`src/rtl/fall_det_pkg.sv`:
```
// Shared types and helpers for the sequential fall detector.
package fall_det_pkg;

  typedef enum logic [1:0] {
    IDLE  = 2'd0,
    QUAL  = 2'd1,
    ALARM = 2'd2,
    REARM = 2'd3
  } fd_state_e;

  // The qual counter only needs to reach HOLD_CNT-1 before the alarm fires.
  function automatic int qual_cnt_w(input int hold_cnt);
    return (hold_cnt <= 2) ? 1 : $clog2(hold_cnt);
  endfunction

endpackage

```
`src/rtl/threshold_cmp.sv`:
```
// Unsigned threshold compare with a hysteresis re-arm margin; shared by sensor blocks.
module threshold_cmp #(
  parameter int WIDTH = 8,
  parameter int HYST  = 2
) (
  input  logic [WIDTH-1:0] sensor_i,
  input  logic [WIDTH-1:0] factory_i,
  output logic             over_o,
  output logic             below_o
);

  // One extra bit so sensor + HYST never wraps back under the threshold.
  logic [WIDTH:0] sum_hyst;

  assign sum_hyst = {1'b0, sensor_i} + (WIDTH+1)'(HYST);
  assign over_o   = sensor_i >= factory_i;
  assign below_o  = sum_hyst < {1'b0, factory_i};

endmodule

```
`src/rtl/fall_detector_seq.sv`:
```
// Sequential fall detector: qualify HOLD_CNT over-threshold samples, latch alarm, re-arm with hysteresis.
// Build option FALL_PEAK_EN adds the peak_value output tracking the max sample of each event.
module fall_detector_seq
  import fall_det_pkg::*;
#(
  parameter int WIDTH    = 8,
  parameter int HOLD_CNT = 4,
  parameter int HYST     = 2,
  parameter int COUNT_W  = 8
) (
  input  logic               clk,
  input  logic               rst_n,
  input  logic               sample_valid,
  input  logic [WIDTH-1:0]   sensor_value,
  input  logic [WIDTH-1:0]   factory_value,
  input  logic               alarm_clear,
  output logic               fall_detected,
  output logic               fall_pulse,
  output logic               armed,
  output logic [COUNT_W-1:0] event_count
`ifdef FALL_PEAK_EN
  ,
  output logic [WIDTH-1:0]   peak_value
`endif
);

  localparam int CW = qual_cnt_w(HOLD_CNT);

  fd_state_e          state_q;
  logic [CW-1:0]      cnt_q;
  logic               fall_q, pulse_q, armed_q;
  logic [COUNT_W-1:0] evt_q;
  logic               over, below;

  threshold_cmp #(.WIDTH(WIDTH), .HYST(HYST)) u_cmp (
    .sensor_i  (sensor_value),
    .factory_i (factory_value),
    .over_o    (over),
    .below_o   (below)
  );

  always_ff @(posedge clk or negedge rst_n) begin
    if (!rst_n) begin
      state_q <= IDLE;
      cnt_q   <= '0;
      fall_q  <= 1'b0;
      pulse_q <= 1'b0;
      armed_q <= 1'b1;
      evt_q   <= '0;
    end else begin
      pulse_q <= 1'b0;
      case (state_q)
        IDLE: begin
          if (sample_valid && over) begin
            if (HOLD_CNT == 1) begin
              state_q <= ALARM;
              fall_q  <= 1'b1;
              pulse_q <= 1'b1;
              armed_q <= 1'b0;
              if (evt_q != '1) evt_q <= evt_q + COUNT_W'(1);
            end else begin
              state_q <= QUAL;
              cnt_q   <= CW'(1);
            end
          end
        end
        QUAL: begin
          if (sample_valid) begin
            if (!over) begin
              state_q <= IDLE;
              cnt_q   <= '0;
            end else if (int'(cnt_q) + 1 == HOLD_CNT) begin
              state_q <= ALARM;
              cnt_q   <= '0;
              fall_q  <= 1'b1;
              pulse_q <= 1'b1;
              armed_q <= 1'b0;
              if (evt_q != '1) evt_q <= evt_q + COUNT_W'(1);
            end else begin
              cnt_q <= cnt_q + CW'(1);
            end
          end
        end
        ALARM: begin
          // Samples are ignored here; a clear always wins over a concurrent sample.
          if (alarm_clear) begin
            state_q <= REARM;
            fall_q  <= 1'b0;
          end
        end
        REARM: begin
          if (sample_valid && below) begin
            state_q <= IDLE;
            cnt_q   <= '0;
            armed_q <= 1'b1;
          end
        end
        default: state_q <= IDLE;
      endcase
    end
  end

  assign fall_detected = fall_q;
  assign fall_pulse    = pulse_q;
  assign armed         = armed_q;
  assign event_count   = evt_q;

`ifdef FALL_PEAK_EN
  logic [WIDTH-1:0] peak_q;

  always_ff @(posedge clk or negedge rst_n) begin
    if (!rst_n) begin
      peak_q <= '0;
    end else if (sample_valid) begin
      case (state_q)
        IDLE:        if (over) peak_q <= sensor_value;
        QUAL, ALARM: if (sensor_value > peak_q) peak_q <= sensor_value;
        default:     peak_q <= peak_q;
      endcase
    end
  end

  assign peak_value = peak_q;
`endif

endmodule

```
`config.mk`:
```
export PLATFORM = asap7
export DESIGN_NAME = fall_detector_seq
export DESIGN_NICKNAME = d
export VERILOG_FILES = /design/src/rtl/fall_det_pkg.sv /design/src/rtl/threshold_cmp.sv /design/src/rtl/fall_detector_seq.sv
export SDC_FILE = /design/constraint.sdc
export NUM_CORES = 1
export LEC_CHECK = 0
export BUFFER_PORTS_ARGS = -buffer_cell BUFx2_ASAP7_75t_R
export CAP_MARGIN = 30
export CORE_ASPECT_RATIO = 0.75
export CORE_MARGIN = 2
export CORE_UTILIZATION = 45
export CORNER = BC
export CTS_CLUSTER_SIZE = 12
export DETAILED_ROUTE_END_ITERATION = 7
export PLACE_DENSITY_LB_ADDON = 0.05
export SETUP_SLACK_MARGIN = 50.0
export SLEW_MARGIN = 10
export SYNTH_ARGS = -nofsm -noshare
export SYNTH_HDL_FRONTEND = slang
export SYNTH_SLANG_ARGS = --single-unit
```
`constraint.sdc`:
```
# times in ps, capacitances in fF
create_clock -name clk -period 240 [get_ports clk]
set_input_delay 24 -clock clk [delete_from_list [all_inputs] [get_ports clk]]
set_output_delay 24 -clock clk [all_outputs]
set_load 5 [all_outputs]
```
==> results of run 1 <==
[power groups by stage]
stage	clock network (µW)	registers (µW)	logic [µW]
after global placement	0	141	197
after detailed placement	0	141	198
final	53.3	130	237
after global routing	56.8	132	247
after CTS	52.6	130	234
after floorplan	0	135	172
[flip-flops by register name, summed over array words and instances (netlist names)]
| signal | flops |
|---|---|
| armed | 1 |
| fall_detected | 1 |
| cnt_q | 2 |
| state_q | 2 |
| fall_pulse | 1 |
| event_count | 8 |
[cells by family (layout without fill, tap and decap cells)]
logic type / count (synthesis) / in the layout
XOR/XNOR: 12 / 12
AND/OR/NAND/NOR: 40 / 40
flip-flops: 15 / 15
AO/OA/AOI/OAI: 47 / 47
other: 1 / 15
buffers and inverters: 38 / 79
adder cells (fa/ha/maj): 3 / 3
[cell type report]
cell class	count	area (µm²)
repair buffers	44	3.40
flip-flops and latches	15	5.69
multi-input cells	102	12.5
fillers	254	18.7
tie cells	15	0.656
inverters	31	1.37
well taps	42	1.22
clock buffers	4	0.292
[worst register-to-register path: cells and delay by family, from the launching register on]
kind	cells	stage delay, ps
AND/OR/NAND/NOR	4	100
XOR/XNOR	1	8
AO/OA/AOI/OAI	1	35
flip-flops	1	45
[metal layers]
metal  vias up  part of all wire, %
M1         625                    -
M2         871                   42
M3         105                   43
M4          15                   13
M5           0                  1.9
M6           0                    0
M7           -                    0
[timing repair]
item	CTS	global route
endpoints found under the setup margin	9	7
endpoints found under the hold margin	15	0
hold buffers	1	0
pin swaps	6	4
setup buffers	10	2
[worst paths after layout]
| path | startpoint | endpoint | slack (ps) | depth (start not counted) |
|---|---|---|---|---|
| hold / removal | rst_n | fall_pulse | 6 | 2 |
| min in group clk | alarm_clear | fall_detected | 14 | 3 |
| setup / recovery | event_count[0] | event_count[5] | 39 | 6 |
| max in group asynchronous | rst_n | armed | 207 | 2 |
| hold reg to reg | fall_detected | fall_detected | 40 | 1 |
| setup reg to reg | event_count[0] | event_count[5] | 39 | 6 |
[stage by stage]
stage,cells,cell area [µm²]
2_1_floorplan,170,21.5
3_3_place_gp,236,23.7
5_1_grt,253,25.1
3_5_place_dp,236,23.7
6_report,253,25.1
4_1_cts,251,24.9
[placed cells by master (no fill, tap or decap), types with 7 or more instances in the layout]
cell type,n
OA211x2,8
BUFx2,35
AND3x1,7
TIEHIx1,15
NAND2x1,7
DFFASRHQNx1,15
BUFx3,13
INVx1,30
AO21x1,8
XNOR2x1,7
==> run_results.csv, run 1 <==
group,metric,value,unit
setup_path,critical_path_class,"flip-flop to flip-flop",
detailed_routing,drt-m2-wl,177,µm
logic_synthesis,synth_seq_area_share,27.8,%
setup_path,arrival,220,ps
detailed_routing,wl_m3,178,µm
power,peakVddDrop,3.75,mV
logic_synthesis,syn_area_per_cell,0.131,µm²
power,pwr-share-clk,12.7,%
logic_synthesis,yosysTopAreaCellShare,27.8,%
power,power_switching,172,µW
power,p_int,248,µW
timing,worst_clock_skew,2.30,ps
logic_synthesis,yosysUniqueCellTypes,41,
worst_hold_path,hold_class,"primary input to async pin",
setup_path,cp-end-kind,"flip-flop",
timing,fin_crit_sh,83.8,%
cts,cts_max_level,1,
place,place_ws,29.4,ps
timing,tightest_slew,50.2,ps
cts,cts-root-buf,"BUFx2",
logic_synthesis,yosys.area.top_type,"DFFASRHQNx1",
cts,clk_pin_slew,20,ps
logic_synthesis,synth_top_cells_by_count,"INVx1 (30), DFFASRHQNx1 (15), AO21x1 (8), OA211x2 (8)",
power,fin_total_pwr,420,µW
logic_synthesis,synth_async_sr_flop_share,100,%
logic_synthesis,synth_fa_ha_area_share,1.92,%
global_route,grtUsagem2,11.0,%
cells_and_area,drive_above_1_share,41.2,%
global_route,grt_max_degree,16,
flow_run,maxCapViolCount,0,
detailed_routing,wire_per_inst,1.65,µm
timing,fmax,4970,MHz
cts,cts_resized,0,
power,leakage,0.0144,µW
cts,clockBufferDepth,2,
detailed_routing,drt-initial-drc-count,56,
timing,period_minus_slack,201,ps
setup_path,critPathBufInv,0,
logic_synthesis,yosysMostFrequentCell,"INVx1",
floorplan,rows,21,
detailed_routing,via_per_inst,6.39,
cts,cts_made_buffers,3,
logic_synthesis,synth_simple_gate_area_share,19.1,%
logic_synthesis,netlist_area,20.5,µm²
timing,setup_viol,0,
detailed_routing,drcViolationCount,0,
global_route,grt_use_m4,2.74,%
logic_synthesis,synth-xor-area-share,9.90,%
cells_and_area,nets,232,
setup_path,cp_max_fo,7,
detailed_routing,ant_nets,0,
cells_and_area,diodes,0,
timing,holdWs,6.32,ps
logic_synthesis,yosys_warnings,1,
detailed_routing,dr_wl_m4,54,µm
power,power_switching_share,40.9,%
cells_and_area,area_growth,22.6,%
timing,final_max_slew_viol_count,0,
detailed_routing,dr.pass1.iters,3,
detailed_routing,wirelength,418,µm
setup_path,slowest_stage,"DFFASRHQNx1",
timing,setup_tns,0,ps
setup_path,cp-start-kind,"flip-flop",
floorplan,start_util,46.8,%
setup_path,max_stage_delay,45,ps
global_route,gr-total-overflow,0,
place,gp_routability_congestion,0.527,
cells_and_area,final_core_util,57.3,%
floorplan,io_pins,31,
timing,hold_violations,0,
global_route,grt_usage,4.46,%
place,io_buffers,30,
detailed_routing,num_vias,1616,
cts,cts_sinks,15,
logic_synthesis,synthTopCellsByArea,"DFFASRHQNx1 (28%), INVx1 (6.4%), XNOR2x1 (6.0%)",
global_route,grt_pass1_wl,693,µm
outcome,status,"finished, final reports clean",
setup_path,required,259,ps
logic_synthesis,synth-seq-cells,15,
timing,timing.final.ws_setup,38.8,ps
floorplan,die_area,116,µm²
global_route,m3_usage,7.72,%
setup_path,critPathTopFamily,"simple AND/OR/NAND/NOR gates",
power,comb_power_share,56.3,%
global_route,top_usage_layer,"M2",
timing,rsz0062_at_grt,"true",
logic_synthesis,synthCells,156,
global_route,grt_pass1_vias,1439,
place,dp_hpwl,337,µm
floorplan,dieWidth,11.8,µm
logic_synthesis,synthFlopType,"DFFASRHQNx1",
timing,slew-limit-headroom,84.3,%
power,seqPwrFrac,31.0,%
cts,clock_latency,32,ps
logic_synthesis,synth-compound-area-share,29.7,%
setup_path,path_cells,"OR5x1, OR3x1, OR2x2, OA211x2, AND2x4, XNOR2x1",
power,power_density,16800,nW/µm²
floorplan,core_area,43.8,µm²
cts,cts_tree,"built",
logic_synthesis,synth_comb_area_leader,"compound AO/OA/AOI/OAI gates",
floorplan,die_h,9.84,µm
No activity file was read; power rests on OpenSTA's default activity.
==> run 2, diff against run 1 <==
--- a/config.mk
+++ b/config.mk
@@ -5,6 +5,7 @@
 export SDC_FILE = /design/constraint.sdc
 export NUM_CORES = 1
 export LEC_CHECK = 0
+export ABC_AREA = 1
 export BUFFER_PORTS_ARGS = -buffer_cell BUFx2_ASAP7_75t_R
 export CAP_MARGIN = 30
 export CORE_ASPECT_RATIO = 0.75
==> constraint.sdc (replaced) <==
# times in ps, capacitances in fF
create_clock -name clk -period 170 [get_ports clk]
set_input_delay 17 -clock clk [delete_from_list [all_inputs] [get_ports clk]]
set_output_delay 17 -clock clk [all_outputs]
set_load 5 [all_outputs]
==> run 2 against run 1 <==
The run now ends with negative setup slack unresolved. Fmax is 0.23% lower. Routed wire length is 36% higher. Cell count is 63% higher. Synthesized cell count is 45% higher. Global-route usage is 0.83 points higher. Combinational power grew to 3.5 times the previous value. First-iteration DRC count is 66% lower. Via count is 40% higher. Clock power is 110% higher. Die area is 17% higher. Highest routed layer unchanged.
==> run_results.csv, run 2 <==
group,metric,value,unit
logic_synthesis,synthFlopType,"DFFASRHQNx1",
power,peakVddDrop,15.4,mV
setup_path,slowest_stage,"DFFASRHQNx1",
setup_path,cp-end-kind,"flip-flop",
detailed_routing,via_per_inst,5.49,
timing,setup_tns,-187,ps
cells_and_area,fillCellCount,285,
cts,cts_tree,"built",
setup_path,required,189,ps
cts,cts_made_buffers,3,
cells_and_area,final_area,41.7,µm²
power,power_switching,472,µW
setup_path,cp_max_fo,8,
timing,timing.final.ws_setup,-31.7,ps
logic_synthesis,synth_async_sr_flop_share,100,%
timing,rsz0062_at_grt,"true",
logic_synthesis,yosysMostFrequentCell,"INVx1",
timing,tightest_slew,33.8,ps
logic_synthesis,synth_seq_area_share,21.8,%
floorplan,rows,23,
logic_synthesis,netlist_area,26.0,µm²
global_route,grt_pass1_wl,976,µm
setup_path,path_cells,"NOR2x1, NAND2x1, NOR2x1, AND3x1, AND2x2, NAND2x1, NAND2x2, BUFx6f, NOR2x2, XOR2x1",
global_route,grt_usage,5.30,%
floorplan,start_util,48.2,%
power,seqPwrFrac,17.5,%
logic_synthesis,yosys_warnings,1,
detailed_routing,drt-initial-drc-count,19,
power,pwr-share-clk,9.7,%
floorplan,core_area,54.0,µm²
timing,period_minus_slack,202,ps
cells_and_area,layout_commonest_cell,"BUFx3",
global_route,grt_max_degree,10,
flow_run,maxCapViolCount,0,
cts,clock_latency,33,ps
detailed_routing,num_vias,2260,
outcome,failed_checks,"negative setup slack",
detailed_routing,ant_nets,0,
outcome,status,"complete, but fails checks",
logic_synthesis,synthCells,226,
setup_path,cp-start-kind,"flip-flop",
place,gp_routability_congestion,0.569,
power,leakage,0.0284,µW
detailed_routing,drcViolationCount,0,
logic_synthesis,synth-seq-cells,15,
logic_synthesis,syn_area_per_cell,0.115,µm²
timing,hold_violations,0,
cells_and_area,final_cell_mix,"BUFx3 (96), NOR2x1 (29), NAND2x1 (29)",
cells_and_area,diodes,0,
floorplan,die_h,10.6,µm
global_route,gr-total-overflow,0,
cells_and_area,drive_above_1_share,52.2,%
worst_hold_path,hold_class,"primary input to async pin",
place,post_dp_cell_area,35.8,µm²
setup_path,arrival,221,ps
global_route,grt_pass1_vias,2175,
logic_synthesis,yosysUniqueCellTypes,31,
power,power_density,27100,nW/µm²
timing,setup_viol,8,
floorplan,io_pins,31,
logic_synthesis,synth_top_cells_by_count,"INVx1 (40), NAND2x1 (32), NOR2x1 (32)",
place,io_buffers,30,
cts,cts_sinks,15,
timing,holdWs,3.34,ps
timing,slew-limit-headroom,89.4,%
floorplan,dieWidth,12.8,µm
cts,clk_pin_slew,23,ps
power,p_int,657,µW
timing,final_max_slew_viol_count,0,
cells_and_area,largest_reg_flops,8,
logic_synthesis,yosysTopAreaCellShare,21.8,%
detailed_routing,wirelength,567,µm
logic_synthesis,synthTopCellsByArea,"DFFASRHQNx1 (22%), NAND2x1 (11%), NOR2x1 (11%)",
cells_and_area,area_growth,60.0,%
power,comb_power_share,72.8,%
power,power_switching_share,41.8,%
power,fin_total_pwr,1130,µW
timing,fin_crit_sh,119,%
place,dp_hpwl,448,µm
detailed_routing,wire_per_inst,1.38,µm
cts,cts_max_level,1,
cells_and_area,nets,387,
detailed_routing,dr.pass1.iters,3,
timing,worst_clock_skew,3.75,ps
cts,cts-root-buf,"BUFx2",
timing,fmax,4960,MHz
floorplan,die_area,135,µm²
cts,clockBufferDepth,2,
setup_path,max_stage_delay,49,ps
setup_path,critical_path_class,"flip-flop to flip-flop",
logic_synthesis,yosys.area.top_type,"DFFASRHQNx1",
==> run 2: cell families (layout without fill, tap and decap cells) <==
group	after synthesis	in the layout	share of synthesized area [%]
simple gates	89	89	33.7
compound gates	54	54	23.9
buf+inv	53	179	11.7
flops	15	15	21.8
xor+xnor	14	14	8.73
other cells	1	15	0.168
==> run 2: timing repair <==
item,CTS,global route
gates resized for setup,62,11
setup buffers,22,9
pin swaps,38,17
hold buffers,3,0
endpoints found under the hold margin,15,0
setup endpoints to repair,25,26
==> run 2: per-stage QoR <==
stage	utilization [%]	setup WS (ps)	instances
finish	77.2	-31.7	412
floorplan	-	-33.0	240
CTS	74.5	-27.9	403
detailed placement	66.3	-39.5	374
global placement	66.3	-35.0	374
global route	77.2	-39.3	412
==> run 2: final cells by class <==
class                           instances  area, µm²  area share (%)
Timing Repair Buffer                  130       12.9            31.0
Clock buffer                            4      0.452            1.08
Sequential cell                        15       5.69            13.6
Tap cell                               46       1.34            3.22
Multi-Input combinational cell        157       18.2            43.7
Inverter                               45       2.41            5.77
Tie cell                               15      0.656            1.57
==> run 2: path summary, 6_finish.rpt <==
check | from | end | slack (ps) | cells past startpoint
hold reg to reg | event_count[7] | event_count[7] | 49 | 2
hold / removal | rst_n | armed | 3 | 3
min in group clk | alarm_clear | state_q[1] | 20 | 5
setup reg to reg | event_count[1] | event_count[4] | -32 | 10
setup / recovery | event_count[1] | event_count[4] | -32 | 10
max in group asynchronous | rst_n | event_count[6] | 129 | 4
==> run 2: critical path, delay by kind of cell, from the launching register on <==
kind	cells	cell delay [ps]
xor+xnor	1	9
simple gates	8	108
buf+inv	1	18
flops	1	49
==> run 2: power by group through the flow <==
| stage | Combinational (µW) | Sequential, µW | Clock (µW) |
|---|---|---|---|
| 2_1_floorplan | 452 | 209 | 0 |
| 3_3_place_gp | 640 | 205 | 0 |
| 3_5_place_dp | 641 | 206 | 0 |
| 4_1_cts | 791 | 197 | 111 |
| 5_1_grt | 856 | 200 | 115 |
| 6_report | 823 | 197 | 110 |
==> run 2: per-layer routing <==
| metal | global-route usage, % | vias to the layer above | wire [µm] |
|---|---|---|---|
| M5 | 1.10 | 0 | 16 |
| M3 | 9.61 | 94 | 257 |
| M1 | - | 955 | - |
| M6 | 0 | 0 | 0 |
| M7 | 0 | - | 0 |
| M4 | 1.57 | 15 | 42 |
| M2 | 13.4 | 1196 | 249 |
